$ cat config.mk
export PLATFORM = asap7
export DESIGN_NAME = disp_pdm_rx
export DESIGN_NICKNAME = d
export VERILOG_FILES = /design/src/rtl/disp_pdm_rx.sv
export SDC_FILE = /design/constraint.sdc
export NUM_CORES = 1
export LEC_CHECK = 0
export BUFFER_PORTS_ARGS = -buffer_cell BUFx2_ASAP7_75t_R
export CAP_MARGIN = 25
export CORE_AREA = 0.5 0.5 15.1 15.3
export CORNER = TC
export CTS_CLUSTER_DIAMETER = 25
export DETAILED_ROUTE_END_ITERATION = 16
export DIE_AREA = 0 0 15.6 15.8
export PLACE_DENSITY_LB_ADDON = 0.05
export SLEW_MARGIN = 20
export SYNTH_ARGS = -nofsm -noshare
export SYNTH_HDL_FRONTEND = slang
export SYNTH_SLANG_ARGS = --single-unit
$ cat constraint.sdc
# times in ps, capacitances in fF
create_clock -name clk -period 760 [get_ports clk]
set_input_delay 114 -clock clk [delete_from_list [all_inputs] [get_ports clk]]
set_output_delay 114 -clock clk [all_outputs]
set_load 5 [all_outputs]
$ cat src/rtl/disp_pdm_rx.sv
// disp_pdm_rx -- pulse-density stream decoder with slew-limited brightness output.
//
// Counts the ones in a 1-bit pulse-density stream over windows of 256 sample
// ticks. The result is an 8-bit density level. Each completed window updates the
// raw measurement. It also moves the display brightness word toward the
// measurement, with the level floored at min_level.
//
// Ports:
//   clk         system clock
//   rst         synchronous active-high reset
//   tsc_1ppus   one-clk strobe, once per microsecond
//   enable      decoder run enable (level)
//   pdm_in      asynchronous pulse-density input
//   min_level   floor applied to the decoded level, sampled at window end
//   disp_pdm    slewed brightness word to the display dimmer
//   meas        raw decoded density of the last completed window
//   meas_valid  one-clk pulse when meas and disp_pdm update
module disp_pdm_rx #(
  parameter int DIV         = 2,
  parameter int SLEW_STEP   = 1,
  parameter int RESET_LEVEL = 128
) (
  input  logic       clk,
  input  logic       rst,
  input  logic       tsc_1ppus,
  input  logic       enable,
  input  logic       pdm_in,
  input  logic [7:0] min_level,
  output logic [7:0] disp_pdm,
  output logic [7:0] meas,
  output logic       meas_valid
);

  typedef enum logic [1:0] {IDLE, FILL, TRACK} state_t;

  localparam logic [7:0] DIV_LAST  = 8'(DIV - 1);
  localparam logic [8:0] STEP9     = 9'(SLEW_STEP);
  localparam logic [7:0] RST_LEVEL = 8'(RESET_LEVEL);

  state_t     state_q, state_d;
  logic [1:0] sync_q;
  logic [7:0] div_q, div_d;
  logic [7:0] samp_q, samp_d;
  logic [8:0] ones_q, ones_d;
  logic [7:0] disp_q, disp_d;
  logic [7:0] meas_q, meas_d;
  logic       valid_q, valid_d;

  logic       pdm_s;
  logic       tick;
  logic       last_tick;
  logic [8:0] cnt;
  logic [7:0] level;
  logic [7:0] target;
  logic [8:0] t9, d9;
  logic [7:0] slewed;

  assign pdm_s     = sync_q[1];
  // enable gates the tick, so a strobe coinciding with enable falling is dropped
  assign tick      = enable && tsc_1ppus && (div_q == DIV_LAST);
  assign last_tick = tick && (samp_q == 8'd255);

  // Window count includes the closing tick's sample; 256 saturates to 255
  assign cnt    = ones_q + {8'd0, pdm_s};
  assign level  = cnt[8] ? 8'hFF : cnt[7:0];
  assign target = (level > min_level) ? level : min_level;

  // Slew limiter in 9 bits so disp +/- step never wraps
  assign t9 = {1'b0, target};
  assign d9 = {1'b0, disp_q};

  always_comb begin
    slewed = target;
    if (t9 >= d9) begin
      if ((t9 - d9) > STEP9) slewed = 8'(d9 + STEP9);
    end else begin
      if ((d9 - t9) > STEP9) slewed = 8'(d9 - STEP9);
    end
  end

  // Sample-tick divider and window accumulators
  always_comb begin
    div_d  = div_q;
    samp_d = samp_q;
    ones_d = ones_q;
    if (!enable) begin
      div_d  = 8'd0;
      samp_d = 8'd0;
      ones_d = 9'd0;
    end else if (tsc_1ppus) begin
      if (div_q == DIV_LAST) begin
        div_d  = 8'd0;
        samp_d = samp_q + 8'd1;
        ones_d = last_tick ? 9'd0 : cnt;
      end else begin
        div_d = div_q + 8'd1;
      end
    end
  end

  // Mode control and output update
  always_comb begin
    state_d = state_q;
    disp_d  = disp_q;
    meas_d  = meas_q;
    valid_d = 1'b0;
    case (state_q)
      IDLE: begin
        if (enable) state_d = FILL;
      end
      FILL: begin
        if (!enable) begin
          state_d = IDLE;
        end else if (last_tick) begin
          meas_d  = level;
          valid_d = 1'b1;
          disp_d  = target;
          state_d = TRACK;
        end
      end
      TRACK: begin
        if (!enable) begin
          state_d = IDLE;
        end else if (last_tick) begin
          meas_d  = level;
          valid_d = 1'b1;
          disp_d  = slewed;
        end
      end
      default: state_d = IDLE;
    endcase
  end

  always_ff @(posedge clk) begin
    if (rst) begin
      state_q <= IDLE;
      sync_q  <= 2'b00;
      div_q   <= 8'd0;
      samp_q  <= 8'd0;
      ones_q  <= 9'd0;
      disp_q  <= RST_LEVEL;
      meas_q  <= 8'd0;
      valid_q <= 1'b0;
    end else begin
      state_q <= state_d;
      sync_q  <= {sync_q[0], pdm_in};
      div_q   <= div_d;
      samp_q  <= samp_d;
      ones_q  <= ones_d;
      disp_q  <= disp_d;
      meas_q  <= meas_d;
      valid_q <= valid_d;
    end
  end

  assign disp_pdm   = disp_q;
  assign meas       = meas_q;
  assign meas_valid = valid_q;

endmodule

$ cat asap7_excerpts/config.mk
# Excerpt of asap7/config.mk
# The design's config.mk overrides what is set with ?=.
export DONT_USE_CELLS          = *x1p*_ASAP7* *xp*_ASAP7*
export DONT_USE_CELLS          += SDF* ICG*
export IO_PLACER_H             ?= M4
export IO_PLACER_V             ?= M5
export PLACE_DENSITY ?= 0.60
export MIN_ROUTING_LAYER       ?= M2
export MIN_CLK_ROUTING_LAYER   ?= M4
export MAX_ROUTING_LAYER       ?= M7
$ cat asap7_excerpts/tech.lef
# Excerpt of asap7/lef/asap7_tech_1x_201209.lef
LAYER M1
  TYPE ROUTING ;
  DIRECTION VERTICAL ;
  PITCH 0.036 ;
  WIDTH 0.018 ;
END M1
LAYER M2
  TYPE ROUTING ;
  DIRECTION HORIZONTAL ;
  WIDTH 0.018 ;
  PITCH 0.045 0.036 ;
END M2
LAYER M3
  TYPE ROUTING ;
  DIRECTION VERTICAL ;
  PITCH 0.036 ;
  WIDTH 0.018 ;
END M3
LAYER M4
  TYPE ROUTING ;
  DIRECTION HORIZONTAL ;
  PITCH 0.048 ;
  WIDTH 0.024 ;
END M4
LAYER M5
  TYPE ROUTING ;
  DIRECTION VERTICAL ;
  PITCH 0.048 ;
  WIDTH 0.024 ;
END M5
LAYER M6
  TYPE ROUTING ;
  DIRECTION HORIZONTAL ;
  PITCH 0.064 ;
  WIDTH 0.032 ;
END M6
LAYER M7
  TYPE ROUTING ;
  DIRECTION VERTICAL ;
  PITCH 0.064 ;
  WIDTH 0.032 ;
  TYPE ROUTING ;
  DIRECTION VERTICAL ;
END M7
# Excerpt of asap7/lef/asap7sc7p5t_28_R_1x_220121a.lef
SITE asap7sc7p5t
  CLASS CORE ;
  SIZE 0.054 BY 0.270 ;
END asap7sc7p5t
$ cat asap7_excerpts/setRC.tcl
# Excerpt of asap7/setRC.tcl
# Resistance in kohm and capacitance in fF, per um of wire. Final timing uses extracted values instead.
set_layer_rc -layer M2 -resistance 4.62311E-02 -capacitance 1.84542E-01
set_layer_rc -layer M3 -resistance 3.63251E-02 -capacitance 1.53955E-01
set_layer_rc -layer M4 -resistance 2.03083E-02 -capacitance 1.89434E-01
set_layer_rc -layer M5 -resistance 1.93005E-02 -capacitance 1.71593E-01
set_layer_rc -layer M6 -resistance 1.18619E-02 -capacitance 1.76146E-01
set_layer_rc -layer M7 -resistance 1.25311E-02 -capacitance 1.47030E-01
set_wire_rc -signal -resistance 3.23151E-02 -capacitance 1.73323E-01
set_wire_rc -clock -resistance 5.13971E-02 -capacitance 1.44549E-01
$ cat asap7_excerpts/cells.lib
/* An excerpt, not the whole library; the values are those that the flow read. Cells: for some kinds
   of gate, the type with the most total area after synthesis (run 1). It also covers part of the
   worst setup path after synthesis (run 1). Delay tables are given for some arcs of that path, cut
   to the rows and columns near its slews and loads. Where several tables fit an arc's edges, the
   slowest sets its delay; tables that set no delay on this path are left out. The other tables are
   samples, cut to their first index points. Units and nominal conditions, the same in each file,
   are given once. Everything else is left out. */
/* asap7/lib/NLDM/asap7sc7p5t_AO_RVT_TT_nldm_211120.lib.gz */
library (asap7sc7p5t_AO_RVT_TT_nldm_211120) {
  delay_model : table_lookup;
  capacitive_load_unit (1,ff);
  leakage_power_unit : "1pW";
  time_unit : "1ps";
  voltage_unit : "1V";
  nom_temperature : 25;
  nom_voltage : 0.7;
  operating_conditions (PVT_0P7V_25C) {
    process : 1;
    temperature : 25;
    voltage : 0.7;
  }
  lu_table_template (delay_template_7x7_x1) {
    variable_1 : input_net_transition;
    variable_2 : total_output_net_capacitance;
  }
  cell (AOI21x1_ASAP7_75t_R) {
    area : 0.11664;
    pin (Y) {
      direction : output;
      function : "(!A1 * !B) + (!A2 * !B)";
      timing () {
        related_pin : "B";
        timing_sense : negative_unate;
        timing_type : combinational;
        when : "(A1 * !A2)";
        cell_rise (delay_template_7x7_x1) {
          index_1 ("5, 10, 20");
          index_2 ("1.44, 2.88");
          values ( \
            "13.1697, 18.8431", \
            "14.7002, 20.4118", \
            "17.9231, 23.5692" \
          );
        }
      }
    }
    pin (A1) {
      direction : input;
      capacitance : 1.11252;
      rise_capacitance : 1.09883;
      fall_capacitance : 1.11252;
    }
    pin (A2) {
      direction : input;
      capacitance : 0.963289;
      rise_capacitance : 0.963289;
      fall_capacitance : 0.962465;
    }
    pin (B) {
      direction : input;
      capacitance : 1.13437;
      rise_capacitance : 1.13437;
      fall_capacitance : 1.1324;
    }
  }
}
/* asap7/lib/NLDM/asap7sc7p5t_INVBUF_RVT_TT_nldm_220122.lib.gz */
library (asap7sc7p5t_INVBUF_RVT_TT_nldm_211120) {
  lu_table_template (delay_template_7x7_x1) {
    variable_1 : input_net_transition;
    variable_2 : total_output_net_capacitance;
  }
  cell (BUFx4f_ASAP7_75t_R) {
    area : 0.11664;
    pin (Y) {
      direction : output;
      function : "A";
      timing () {
        related_pin : "A";
        timing_sense : positive_unate;
        timing_type : combinational;
        cell_fall (delay_template_7x7_x1) {
          index_1 ("10, 20, 40");
          index_2 ("5.76, 11.52");
          values ( \
            "22.2991, 27.5197", \
            "25.9408, 31.1485", \
            "32.2832, 37.5894" \
          );
        }
      }
    }
    pin (A) {
      direction : input;
      capacitance : 1.00419;
      rise_capacitance : 1.00419;
      fall_capacitance : 1.00375;
    }
  }
  cell (INVx1_ASAP7_75t_R) {
    area : 0.04374;
    pin (Y) {
      direction : output;
      function : "!A";
      timing () {
        related_pin : "A";
        timing_sense : negative_unate;
        timing_type : combinational;
        cell_rise (delay_template_7x7_x1) {
          index_1 ("40, 80");
          index_2 ("1.44, 2.88");
          values ( \
            "20.6986, 28.2361", \
            "28.1233, 38.7407" \
          );
        }
      }
    }
    pin (A) {
      direction : input;
      capacitance : 0.619928;
      rise_capacitance : 0.619928;
      fall_capacitance : 0.619647;
    }
  }
}
/* asap7/lib/NLDM/asap7sc7p5t_OA_RVT_TT_nldm_211120.lib.gz */
library (asap7sc7p5t_OA_RVT_TT_nldm_211120) {
  lu_table_template (delay_template_7x7_x1) {
    variable_1 : input_net_transition;
    variable_2 : total_output_net_capacitance;
  }
  power_lut_template (power_template_7x7_x1) {
    variable_1 : input_transition_time;
    variable_2 : total_output_net_capacitance;
  }
  cell (OA211x2_ASAP7_75t_R) {
    area : 0.11664;
    leakage_power () {
      value : 158.446;
    }
    pin (Y) {
      direction : output;
      function : "(A1 * B * C) + (A2 * B * C)";
      internal_power () {
        related_pin : "C";
        when : "(!A1 * A2 * B)";
        rise_power (power_template_7x7_x1) {
          index_1 ("5, 10, 20");
          index_2 ("1.44, 2.88");
          values ( \
            "0.182451, 0.188444", \
            "0.18054, 0.186668", \
            "0.179179, 0.184837" \
          );
        }
      }
    }
    pin (A1) {
      direction : input;
      capacitance : 0.488092;
      rise_capacitance : 0.483123;
      fall_capacitance : 0.488092;
    }
    pin (A2) {
      direction : input;
      capacitance : 0.516908;
      rise_capacitance : 0.516651;
      fall_capacitance : 0.516908;
    }
    pin (B) {
      direction : input;
      capacitance : 0.393812;
      rise_capacitance : 0.393812;
      fall_capacitance : 0.387549;
    }
    pin (C) {
      direction : input;
      capacitance : 0.404454;
      rise_capacitance : 0.404454;
      fall_capacitance : 0.395856;
    }
  }
  cell (OA31x2_ASAP7_75t_R) {
    area : 0.2187;
    pin (Y) {
      direction : output;
      function : "(A1 * B1) + (A2 * B1) + (A3 * B1)";
      timing () {
        related_pin : "A1";
        timing_sense : positive_unate;
        timing_type : combinational;
        cell_fall (delay_template_7x7_x1) {
          index_1 ("10, 20");
          index_2 ("5.76, 11.52, 23.04");
          values ( \
            "34.9003, 45.0631, 64.1225", \
            "36.925, 47.0747, 66.1592" \
          );
        }
      }
    }
    pin (A1) {
      direction : input;
      capacitance : 0.881756;
      rise_capacitance : 0.865563;
      fall_capacitance : 0.881756;
    }
    pin (A2) {
      direction : input;
      capacitance : 0.886317;
      rise_capacitance : 0.871746;
      fall_capacitance : 0.886317;
    }
    pin (A3) {
      direction : input;
      capacitance : 1.06364;
      rise_capacitance : 1.06364;
      fall_capacitance : 1.06217;
    }
    pin (B1) {
      direction : input;
      capacitance : 0.5018;
      rise_capacitance : 0.5018;
      fall_capacitance : 0.494049;
    }
  }
}
/* asap7/lib/NLDM/asap7sc7p5t_SEQ_RVT_TT_nldm_220123.lib */
library (asap7sc7p5t_SEQ_RVT_TT_nldm_220123) {
  lu_table_template (delay_template_7x7) {
    variable_1 : input_net_transition;
    variable_2 : total_output_net_capacitance;
  }
  power_lut_template (passive_power_template_7x1) {
    variable_1 : input_transition_time;
  }
  cell (DFFHQNx1_ASAP7_75t_R) {
    area : 0.2916;
    leakage_power () {
      value : 229.737;
    }
    pin (QN) {
      direction : output;
      function : "IQN";
      timing () {
        related_pin : "CLK";
        timing_sense : non_unate;
        timing_type : rising_edge;
        cell_fall (delay_template_7x7) {
          index_1 ("5, 10, 20");
          index_2 ("0.72, 1.44, 2.88");
          values ( \
            "45.3965, 50.6291, 58.9449", \
            "47.1353, 52.3665, 60.6831", \
            "50.4067, 55.6394, 63.9543" \
          );
        }
      }
    }
    pin (CLK) {
      direction : input;
      capacitance : 0.474736;
      rise_capacitance : 0.474467;
      fall_capacitance : 0.474736;
      internal_power () {
        when : "(!D * !QN)";
        fall_power (passive_power_template_7x1) {
          index_1 ("5, 10, 20");
          values ( \
            "0.573837, 0.570405, 0.564506" \
          );
        }
      }
    }
    pin (D) {
      direction : input;
      capacitance : 0.558822;
      rise_capacitance : 0.558822;
      fall_capacitance : 0.555706;
    }
    ff (IQN,IQNN) {
      clocked_on : "CLK";
      next_state : "!D";
    }
  }
}
/* asap7/lib/NLDM/asap7sc7p5t_SIMPLE_RVT_TT_nldm_211120.lib.gz */
library (asap7sc7p5t_SIMPLE_RVT_TT_nldm_211120) {
  lu_table_template (delay_template_7x7_x1) {
    variable_1 : input_net_transition;
    variable_2 : total_output_net_capacitance;
  }
  cell (AND2x2_ASAP7_75t_R) {
    area : 0.08748;
    leakage_power () {
      value : 149.786;
    }
    pin (Y) {
      direction : output;
      function : "(A * B)";
    }
    pin (A) {
      direction : input;
      capacitance : 0.483326;
      rise_capacitance : 0.483326;
      fall_capacitance : 0.470103;
    }
    pin (B) {
      direction : input;
      capacitance : 0.526322;
      rise_capacitance : 0.526025;
      fall_capacitance : 0.526322;
    }
  }
  cell (AND4x2_ASAP7_75t_R) {
    area : 0.11664;
    pin (Y) {
      direction : output;
      function : "(A * B * C * D)";
      timing () {
        related_pin : "C";
        timing_sense : positive_unate;
        timing_type : combinational;
        cell_rise (delay_template_7x7_x1) {
          index_1 ("5, 10, 20");
          index_2 ("2.88, 5.76");
          values ( \
            "40.118, 47.7964", \
            "41.1861, 48.8631", \
            "43.0265, 50.7215" \
          );
        }
      }
    }
    pin (A) {
      direction : input;
      capacitance : 0.594102;
      rise_capacitance : 0.593134;
      fall_capacitance : 0.594102;
    }
    pin (B) {
      direction : input;
      capacitance : 0.551155;
      rise_capacitance : 0.551155;
      fall_capacitance : 0.540222;
    }
    pin (C) {
      direction : input;
      capacitance : 0.548683;
      rise_capacitance : 0.548683;
      fall_capacitance : 0.536434;
    }
    pin (D) {
      direction : input;
      capacitance : 0.565816;
      rise_capacitance : 0.565816;
      fall_capacitance : 0.553128;
    }
  }
  cell (NAND2x1_ASAP7_75t_R) {
    area : 0.08748;
    pin (Y) {
      direction : output;
      function : "(!A) + (!B)";
      timing () {
        related_pin : "B";
        timing_sense : negative_unate;
        timing_type : combinational;
        cell_fall (delay_template_7x7_x1) {
          index_1 ("20, 40, 80");
          index_2 ("2.88, 5.76");
          values ( \
            "17.7457, 25.9856", \
            "23.1671, 32.7547", \
            "30.0204, 43.0511" \
          );
        }
      }
    }
    pin (A) {
      direction : input;
      capacitance : 0.990183;
      rise_capacitance : 0.990183;
      fall_capacitance : 0.953971;
    }
    pin (B) {
      direction : input;
      capacitance : 0.990331;
      rise_capacitance : 0.988843;
      fall_capacitance : 0.990331;
    }
  }
  cell (OR3x1_ASAP7_75t_R) {
    area : 0.08748;
    leakage_power () {
      value : 98.7865;
    }
    pin (Y) {
      direction : output;
      function : "(A) + (B) + (C)";
    }
    pin (A) {
      direction : input;
      capacitance : 0.591509;
      rise_capacitance : 0.591509;
      fall_capacitance : 0.589412;
    }
    pin (B) {
      direction : input;
      capacitance : 0.553062;
      rise_capacitance : 0.541743;
      fall_capacitance : 0.553062;
    }
    pin (C) {
      direction : input;
      capacitance : 0.553348;
      rise_capacitance : 0.540973;
      fall_capacitance : 0.553348;
    }
  }
}
# == Word-level counts from Yosys, hierarchy flattened ==
# Index checks and enable logic that the tools add are counted.
# op_classes
n_reduce_logical,12
addsub,7
bitwise,2
mux,18
n_lt_le_gt_ge,4
n_eq_ne,11
# ops
operator,n
2-to-1 mux 8 bit,10
adder 8 x 1 -> 8 bit (second input constant),3
greater-than comparator 9 x 1 -> 1 bit (second input constant),2
subtractor 8 x 8 -> 9 bit,2
case mux 8 bit (2 select lines),1
!= test 2 bit (second input constant),6
adder 9 x 1 -> 9 bit,1
2-to-1 mux 9 bit,1
equality test 8 x 1 -> 1 bit (second input constant),1
equality test 8 bit (second input constant),1
>= comparator 8 bit,1
greater-than comparator 8 bit,1
2-to-1 mux 2 bit,4
subtractor 8 x 1 -> 8 bit (second input constant),1
case mux 2 bit (3 select lines),1
AND reduction 3 bit,2
AND reduction 5 bit,1
OR reduction 2 bit,2
logical AND 1 bit,3
!= test 3 bit (second input constant),1
OR reduction 3 bit,1
equality test 2 x 1 -> 1 bit (second input constant),1
equality test 2 bit (second input constant),1
zero test 2 bit,1
other kinds (4),5
# word_totals
input_bits,13
out_inout_bits,17
elab_cells,62
regBits,46

# == Longest topological paths before layout ==
# Gate-level depths: netlist (run 1).
# depth
ltp_word,11
mapped_depth,26

# == Least setup slack after synthesis (run 1) ==
# OpenSTA, ideal clock, no wires.
# synth_timing
kind,reg2reg
start,reg sync_q[1]
end,reg disp_q[6] (netlist: disp_pdm[6])
t_arrival_ps,748.3
path_stages_with_launch,26
setup_time_ps,20.6
setup_slack_ps,-8.9
t_required_ps,739.4
synth_period_minus_slack_ps,768.9
cell_sequence,DFFHQNx1 > BUFx4f > OR5x2 > BUFx6f > OA211x2 > AOI21x1 > OA22x2 > AND4x2 > NAND2x1 > OA211x2 > AO21x1 > BUFx6f > INVx3 > FAx1 > INVx1 > AO21x1 > AO21x1 > AND4x1 > AOI21x1 > OA31x2 > NOR3x1 > AND4x1 > BUFx3 > AND2x2 > AO211x2 > AO32x1
# synth_between
elab_chain_len,11
word_cells_on_any_way,17
cone_classes,add/sub (3); order compare (4); mux (10)
# synth_lines
element,line,rtl
from (decl),41,logic [1:0] sync_q;
from (signal assigned),146,"sync_q <= {sync_q[0], pdm_in};"
adder 9 x 1 -> 9 bit (*),64,"assign cnt = ones_q + {8'd0, pdm_s};"
2-to-1 mux 8 bit (*),65,assign level = cnt[8] ? 8'hFF : cnt[7:0];
greater-than comparator 8 bit,66,assign target = (level > min_level) ? level : min_level;
2-to-1 mux 8 bit (*),66,
"subtractor 8 x 8 -> 9 bit, on equally long branches","77, 75",
"greater-than comparator 9 x 1 -> 1 bit, on equally long branches","77, 75",
"2-to-1 mux 8 bit, on equally long branches","77, 75",
2-to-1 mux 8 bit,74,if (t9 >= d9) begin
2-to-1 mux 8 bit,124,end else if (last_tick) begin
2-to-1 mux 8 bit,122,if (!enable) begin
case mux 8 bit (2 select lines) (*),107,case (state_q)
to (signal assigned),150,disp_q <= disp_d;
to (decl),45,"logic [7:0] disp_q, disp_d;"
# Mark *: on every way between the ends. The rest lies on a longest branch, timed or not. The select of a mux whose other input is x is not followed.
# A chain may end at the register's enable or synchronous reset.

# == Worst setup path in the final report (run 1) ==
# layout_timing
start,reg ones_q[1]
end,reg disp_q[1] (netlist: disp_pdm[1])
# layout_between
elab_chain_len,11
word_cells_on_any_way,17
cone_classes,add/sub (3); order compare (4); mux (10)
# layout_lines
element,line,rtl
from (decl),44,"logic [8:0] ones_q, ones_d;"
from (signal assigned),149,ones_q <= ones_d;
adder 9 x 1 -> 9 bit (*),64,
2-to-1 mux 8 bit (*),65,
greater-than comparator 8 bit,66,
2-to-1 mux 8 bit (*),66,
"subtractor 8 x 8 -> 9 bit, on equally long branches","77, 75",
"greater-than comparator 9 x 1 -> 1 bit, on equally long branches","77, 75",
"2-to-1 mux 8 bit, on equally long branches","77, 75",
2-to-1 mux 8 bit,74,
2-to-1 mux 8 bit,124,
2-to-1 mux 8 bit,122,
case mux 8 bit (2 select lines) (*),107,
# Marks and branches as above.

# == Use of the excerpt's cells after synthesis (run 1) ==
# synth_cells_by_type
cell,n,total_area_um2
DFFHQNx1,46,13.414
OA211x2,38,4.432
AND2x2,46,4.024
OR3x1,46,4.024
NAND2x1,42,3.674
INVx1,47,2.056
AOI21x1,11,1.283
OA31x2,5,1.094
BUFx4f,2,0.233
AND4x2,1,0.117
other types (39),335,38.345
total,619,72.696

# == Cell delays on the worst setup path before layout (run 1) ==
# OpenSTA, ideal clock, no wires.
# synth_launch
kind,reg2reg
launch_clock_arrival_ps,0.0
# synth_path_arcs
cell,pins,edges,in_slew_ps,load_fF,cell_delay_ps,t_out_ps
DFFHQNx1,CLK->QN,rise->fall,0.0,1.00,45.7,45.7
BUFx4f,A->Y,fall->fall,21.2,5.76,26.3,72.0
OR5x2,E->Y,fall->fall,14.5,3.83,65.6,137.6
BUFx6f,A->Y,fall->fall,29.2,7.18,27.2,164.8
OA211x2,A2->Y,fall->fall,13.4,1.95,35.3,200.1
AOI21x1,B->Y,fall->rise,17.6,2.56,21.5,221.7
OA22x2,A2->Y,rise->rise,33.0,1.65,30.4,252.0
AND4x2,C->Y,rise->rise,13.4,3.29,42.9,295.0
NAND2x1,B->Y,rise->fall,25.2,4.13,22.9,317.8
OA211x2,C->Y,fall->fall,31.2,1.39,46.2,364.1
AO21x1,B->Y,fall->fall,15.4,1.20,25.5,389.6
BUFx6f,A->Y,fall->fall,13.0,6.10,21.2,410.8
[... 2 more ...],--,--,--,--,--,--
INVx1,A->Y,fall->rise,41.6,1.72,22.5,470.0
AO21x1,A2->Y,rise->rise,25.9,0.57,21.7,491.7
AO21x1,A2->Y,rise->rise,10.4,0.55,17.7,509.4
AND4x1,B->Y,rise->rise,9.6,3.19,41.4,550.8
AOI21x1,B->Y,rise->fall,35.5,1.44,16.7,567.5
OA31x2,A1->Y,fall->fall,18.7,5.85,36.8,604.3
NOR3x1,A->Y,fall->rise,27.7,1.65,18.9,623.2
AND4x1,B->Y,rise->rise,26.0,0.63,32.0,655.3
BUFx3,A->Y,rise->rise,14.1,6.41,25.9,681.2
AND2x2,B->Y,rise->rise,22.9,0.86,23.4,704.6
AO211x2,C->Y,rise->rise,10.3,0.44,20.4,725.0
AO32x1,B1->Y,rise->rise,9.3,0.56,23.3,748.3
# synth_capture
t_arrival_ps,748.3
t_required_ps,739.4
setup_slack_ps,-8.9

==> results of run 1 <==
[final cells by class]
class / instances / share of cell area
clock buffer: 6 / 0.0116
clock inverter: 2 / 0.00518
inverter: 48 / 0.0261
multi-input combinational: 484 / 0.660
sequential: 46 / 0.164
tap: 108 / 0.0386
timing repair buffer: 87 / 0.0938
[worst paths after layout]
check,start,to
worst max-delay path,ones_q[1],disp_pdm[1]
worst min-delay path,sync_q[0],sync_q[1]
worst max register to register,ones_q[1],disp_pdm[1]
worst min register to register,sync_q[0],sync_q[1]
[routing by layer]
metal	vias to the layer above	track usage	part of all wire	wire, µm
M1	2325	-	-	-
M2	3179	0.197	0.40	729
M3	228	0.200	0.54	989
M4	38	0.0150	0.052	95
M5	0	0.0120	0.015	27
M6	0	0	0	0
M7	-	0	0	0
[sequential cells by signal (all words and copies together), names as in the netlist]
register,count
meas,8
samp_q,8
div_q,8
ones_q,9
meas_valid,1
disp_pdm,8
sync_q,2
state_q,2
[logic make-up after synthesis]
| group | count (synthesis) | synth area share |
|---|---|---|
| compound gates | 181 | 0.318 |
| xor+xnor | 23 | 0.0509 |
| simple gates | 269 | 0.343 |
| flops | 46 | 0.185 |
| fa+ha+maj | 10 | 0.0201 |
| buf+inv | 90 | 0.0832 |
[repair_timing]
action / in CTS / in global routing
resized for setup: 0 / 16
setup buffers: 0 / 19
cloned: 0 / 2
pin swaps: 0 / 23
endpoints found under the setup margin: 1 / 8
[cells in the final DEF (no fill, tap or decap), types with 29 or more instances in the layout]
cell type,count
AND2x2,46
AND3x1,43
AO21x1,33
BUFx2,29
BUFx3,50
DFFHQNx1,46
INVx1,47
NAND2x1,41
OA211x2,39
OR3x1,46
[power groups by stage]
stage,combinational [mW],sequential [mW],clock [mW]
finish,0.0278,0.0717,0.0547
floorplan,0.0224,0.0748,0
global route,0.0291,0.0717,0.0578
global placement,0.0273,0.0749,0
CTS,0.0273,0.0717,0.0557
detailed placement,0.0273,0.0749,0
[worst max-delay path, delay by kind of cell, from the launching register on]
family,cells,cell delay (ps)
compound gates,11,317
simple gates,5,211
buf+inv,5,109
flops,1,58
fa+ha+maj,1,39
==> impl_results.md, run 1 <==
* Cell Pwr Density at 1890 nW/µm²
* Reg-to-reg slack, setup at 17 ps
* CP Data Required Time at 818 ps
* Status: complete, no violations
* Final WL at 1840 µm
* Internal at 0.110 mW
* Syn_area_per_cell at 0.117 µm²
* Hold slack final at 52.0 ps
* Clock power share at 0.355
* Final instance count without filler cells at 781
* Setup crit end kind: flop
* Mapped Area at 72.7 µm²
* Syn nets at 634
* Worst-path fanout max at 8
* Post-DP HPWL at roughly 1500 µm
* Sequential share of power at 0.465
* Worst-path clk slew at 29 ps
* Clk Latency, worst-skew pair at 61 ps
* Die width at 15.6 µm
* DR iter-0 viols at about 150
* Largest net degree at the start of global routing at 28
* Worst path slowest cell: OR5x2
* PortBufs at 29
* Minimum clock period at 743 ps
* Top-count cell post-synth: INVx1
* Row count at 54
* # fillers at 1092
* Final Cycle Share at 0.978
* Total GRT Usage at 0.0886
* Dominant synthesized flop cell: DFFHQNx1
* Worst setup SP type: flop
* Leading area contributor after synthesis: DFFHQNx1
* Initial Util at 0.343
* Fin util at 0.385
* Post-Synthesis Cells at between 600 and 700
* Gr ovfl total at 0
* Hold Path Stages at 1
* Core region area at 212 µm²
* CTS max path bufs at 2
* Cell area after layout at 81.6 µm²
* Reg2Reg Depth at 22
* Final setup margin at about 17 ps
* Global-route wire length before repair at about 2800 µm
* WP data arrival at 801 ps
* Final setup viols at 0
* Vias in the first global route at roughly 5400
* Die outline height at 15.8 µm
* Final hold violations at 0
* Final clock skew at 4.67 ps
* Ys async rst share at 0
* Gate power share at 0.180
* Syn. warnings at 1
* Cell-by-cell trace of the critical path: OR5x2 > BUFx6f > OR4x1 > AND4x1 > OA33x2 > OA21x2 > OA21x2 > BUFx6f > OA211x2 > AO211x2 > FAx1 > BUFx3 > INVx1 > OR3x1 > AOI221x1 > AND5x1 > OA211x2 > OA21x2 > BUFx3 > AOI22x1 > OA211x2 > AO32x1
* Netlist cell types at 49
* Clk root buf: BUFx4
* Relative slew margins at 0.598
* Area contributors post-synth: DFFHQNx1 18%, OA211x2 6.1%, AND2x2 5.5%, OR3x1 5.5%, AO211x2 5.5%
* Share of layout cells above drive strength 1 at 0.449
* CTS Buf Count at 5
* Full die area at 246 µm²
* VDD IR max at just over 0.8 mV
* Area of the multi-input gates at 53.9 µm²
* Inst Count DP at 752
* Vias at 5770
* Hold_buf cts at 0
* Max Slew Vio Count at 0
* Max cap viols at 0
* Io pins at 30
* Final #Nets at 687
* DRC at 0
* Post-synthesis sequential area ratio at 0.185
* Layout area overhead at 12.2%
* Final ANT Viol Nets at 0
* CTS tree: built
* Least-Margin Pin Slew at 129 ps
* Sw Share at 0.283
* RSZ-0062 raised after global routing: yes
* Final total power at 0.154 mW
* Antenna diode count at 0
* CP max stage delay at ~79 ps
* Drt pass-1 iters at 4
* Clk sinks at 46
* Depth of the CTS H-tree at 2
* Worst Path Class, Setup: reg -> reg
* Synth Register Bits at 46
* Per-cell routed wire length at 2.36 µm
* Commonest cells in the synthesized netlist: 47 x INVx1, 46 x AND2x2, 46 x DFFHQNx1, 46 x OR3x1, 44 x AND3x1
* Peak Freq at between 1 and 1.5 GHz
* Leakage Power at 84.3 nW
* Top-area cell type share of the netlist area at 0.185
* Seq. cell area at 13.4 µm²
* GP Congestion at 0.594
* NetSw at 0.0436 mW
* Placed Area at 77.6 µm²
* Via-per-instance ratio at 7.39
* Setup tns final at 0 ps
* Pre-CTS setup slack at -0.178 ps
* Worst Hold Class: reg -> reg
No activity file was read; power rests on OpenSTA's default activity.
==> run 2, diff against run 1 <==
--- a/config.mk
+++ b/config.mk
@@ -7,11 +7,12 @@
 export LEC_CHECK = 0
 export BUFFER_PORTS_ARGS = -buffer_cell BUFx2_ASAP7_75t_R
 export CAP_MARGIN = 25
-export CORE_AREA = 0.5 0.5 15.1 15.3
+export CORE_AREA = 0.5 0.5 13.1 13.3
 export CORNER = TC
 export CTS_CLUSTER_DIAMETER = 25
 export DETAILED_ROUTE_END_ITERATION = 16
-export DIE_AREA = 0 0 15.6 15.8
+export DIE_AREA = 0 0 13.6 13.8
+export GPL_ROUTABILITY_DRIVEN = 0
 export PLACE_DENSITY_LB_ADDON = 0.05
 export SLEW_MARGIN = 20
 export SYNTH_ARGS = -nofsm -noshare
==> run 2 against run 1 <==
  * Combinational power fell by 1%
  * Power shrank 7.1%
  * Register-to-register slack is essentially flat
  * Global-route usage rose by 2.3 points
  * Final cell count down 2.2%
  * Wire length fell by 6.4%
  * Critical endpoint is now disp_pdm[7]
  * Largest cell class unchanged
  * Largest power group unchanged
==> impl_results.md, run 2 (synthesized netlist as in run 1, its figures left out) <==
* CTS tree: built
* Io pins at 30
* Most frequent cells in the layout: 50 x BUFx3, 47 x INVx1, 46 x OR3x1, 46 x DFFHQNx1, 45 x AND2x2
* Hold Path Stages at 1
* Final setup viols at 0
* Full die area at about 190 µm²
* Worst-path clk slew at a little over 30 ps
* Inst Count DP at approximately 740
* Gate power share at 0.191
* CTS max path bufs at 2
* Final WL at 1730 µm
* Worst-path fanout max at 8
* Reg-to-reg slack, setup at 18 ps
* Max cap viols at 0
* Clk sinks at between 40 and 50
* PortBufs at 29
* Minimum clock period at 742 ps
* Cell Pwr Density at 1790 nW/µm²
* Sequential share of power at 0.500
* Internal at 0.0982 mW
* CP max stage delay at just over 70 ps
* Sw Share at 0.314
* VDD IR max at 0.826 mV
* Final Cycle Share at 0.976
* DR iter-0 viols at about 160
* Gr ovfl total at 0
* Final ANT Viol Nets at 0
* Final clock skew at roughly 5.6 ps
* Worst Path Class, Setup: reg -> reg
* Depth of the CTS H-tree at 2
* Final hold violations at 0
* CP Data Required Time at 820 ps
* CP bufs+invs at 4
* Hold endpoint: sync_q[1]
* Max Slew Vio Count at 0
* Initial Util at 0.457
* Max reg flops at 9
* Worst setup SP type: flop
* Share of layout cells above drive strength 1 at 0.439
* Cell area after layout at about 80 µm²
* Peak Freq at roughly 1.3 GHz
* Min-delay src: sync_q[0]
* Total GRT Usage at 0.112
* Reg-to-reg endpoint: disp_pdm[7]
* Worst Hold Class: reg -> reg
* Layout area overhead at 10.2%
* Placed Area at 76.8 µm²
* Worst path slowest cell: OR5x2
* Status: complete, no violations
* Reg2Reg Depth at 21
* Drt pass-1 iters at 4
* Leakage Power at a little over 80 nW
* Die width at approximately 14 µm
* DRC at 0
* Family with the most delay on the worst path: simple AND/OR/NAND/NOR gates
* Hold slack final at 48.4 ps
* Least-Margin Pin Slew at 139 ps
* Vias at about 6000
* Clk Latency, worst-skew pair at between 60 and 70 ps
* Clk root buf: BUFx4
* WP data arrival at 801 ps
* Cell-by-cell trace of the critical path: OR5x2 > NOR2x1 > AO221x2 > AND4x1 > AND4x2 > NAND2x2 > BUFx3 > OA211x2 > AO211x2 > FAx1 > BUFx3 > INVx1 > OR3x1 > AOI221x1 > AND5x1 > OA211x2 > BUFx3 > AOI21x1 > OR3x1 > AO33x2 > OR3x1
* CTS Buf Count at 5
* Post-DP HPWL at between 1000 and 1500 µm
* Reg2Reg Launch Point: ones_q[2]
* Global-route wire length before repair at 2660 µm
* Antenna diode count at 0
* Row count at 47
* Relative slew margins at 0.564
* Per-cell routed wire length at 2.26 µm
* Final instance count without filler cells at 764
* Final total power at 0.143 mW
* Vias in the first global route at 5427
* Setup crit end kind: flop
* Die outline height at 13.8 µm
* Via-per-instance ratio at 7.79
* Commonest non-fill, non-tap cell in the layout: BUFx3
* Biggest register: ones_q
* Clock power share at 0.308
* Largest net degree at the start of global routing at 28
* Core region area at 159 µm²
* NetSw at ~0.045 mW
* Final #Nets at between 600 and 700
run 2: cell count changes in the layout (fill, tap and decap cells not counted), sizes merged:
cell  previous run  this run
BUF             93        88
INV             49        50
OR5              1         2
run 2: worst reg2reg max path, stage delays in order, from the launching register on:
cell and delay [ps]:
DFFHQNx1 65, OR5x2 72, NOR2x1 32, AO221x2 41, AND4x1 33, AND4x2 46, NAND2x2 14, BUFx3 24
OA211x2 43, AO211x2 32, FAx1 37, BUFx3 31, INVx1 8, OR3x1 28, AOI221x1 17, AND5x1 47
OA211x2 39, BUFx3 23, AOI21x1 10, OR3x1 31, AO33x2 40, OR3x1 28
run 2: worst max-delay path by stage:
stage                     slack (ps)  cells past startpoint  startpoint          end
after CTS                          5                     20   ones_q[0]  disp_pdm[1]
after global routing              -1                     23   sync_q[1]  disp_pdm[1]
final                             18                     21   ones_q[2]  disp_pdm[7]
after global placement             4                     20   ones_q[2]  disp_pdm[1]
after detailed placement        -0.1                     20   ones_q[2]  disp_pdm[1]
after floorplan                    4                     26   ones_q[3]  disp_pdm[6]
run 2: repair_timing:
action,4_1_cts,5_1_grt
resized for setup,2,6
setup endpoints to repair,1,8
hold buffers,0,0
setup buffers,5,13
pin swaps,4,14
gates cloned,2,1
run 2: metrics by stage:
stage                util  worst slack, ps  TNS (ps)
global placement    0.483             4.10         0
floorplan               -             3.69         0
finish              0.504             18.3         0
CTS                 0.495             4.55         0
detailed placement  0.483           -0.127    -0.127
global route        0.504            -1.24     -4.03
run 2: area by class of cell:
class	instances	area, µm²
clock buffer	5	0.510
multi-input combinational	485	53.8
inverter	48	2.13
clock inverter	3	0.554
sequential	46	13.4
tap	94	2.74
timing repair buffer	83	7.04
fill	903	78.8
run 2: per-layer routing:
metal | up-vias | GRT usage | share of wire | routed length (µm)
M5 | 0 | 0.0279 | 0.027 | 46
M7 | - | 0 | 0 | 0
M4 | 48 | 0.0175 | 0.056 | 96
M3 | 287 | 0.251 | 0.54 | 934
M1 | 2324 | - | - | -
M2 | 3291 | 0.238 | 0.38 | 648
M6 | 0 | 0 | 0 | 0
run 2: power by group through the flow:
| stage | Combinational (mW) | Sequential [mW] | Clock [mW] |
|---|---|---|---|
| after floorplan | 0.0224 | 0.0748 | 0 |
| after global placement | 0.0265 | 0.0749 | 0 |
| after detailed placement | 0.0266 | 0.0749 | 0 |
| after CTS | 0.0268 | 0.0717 | 0.0451 |
| after global routing | 0.0287 | 0.0717 | 0.0472 |
| final | 0.0274 | 0.0717 | 0.0442 |
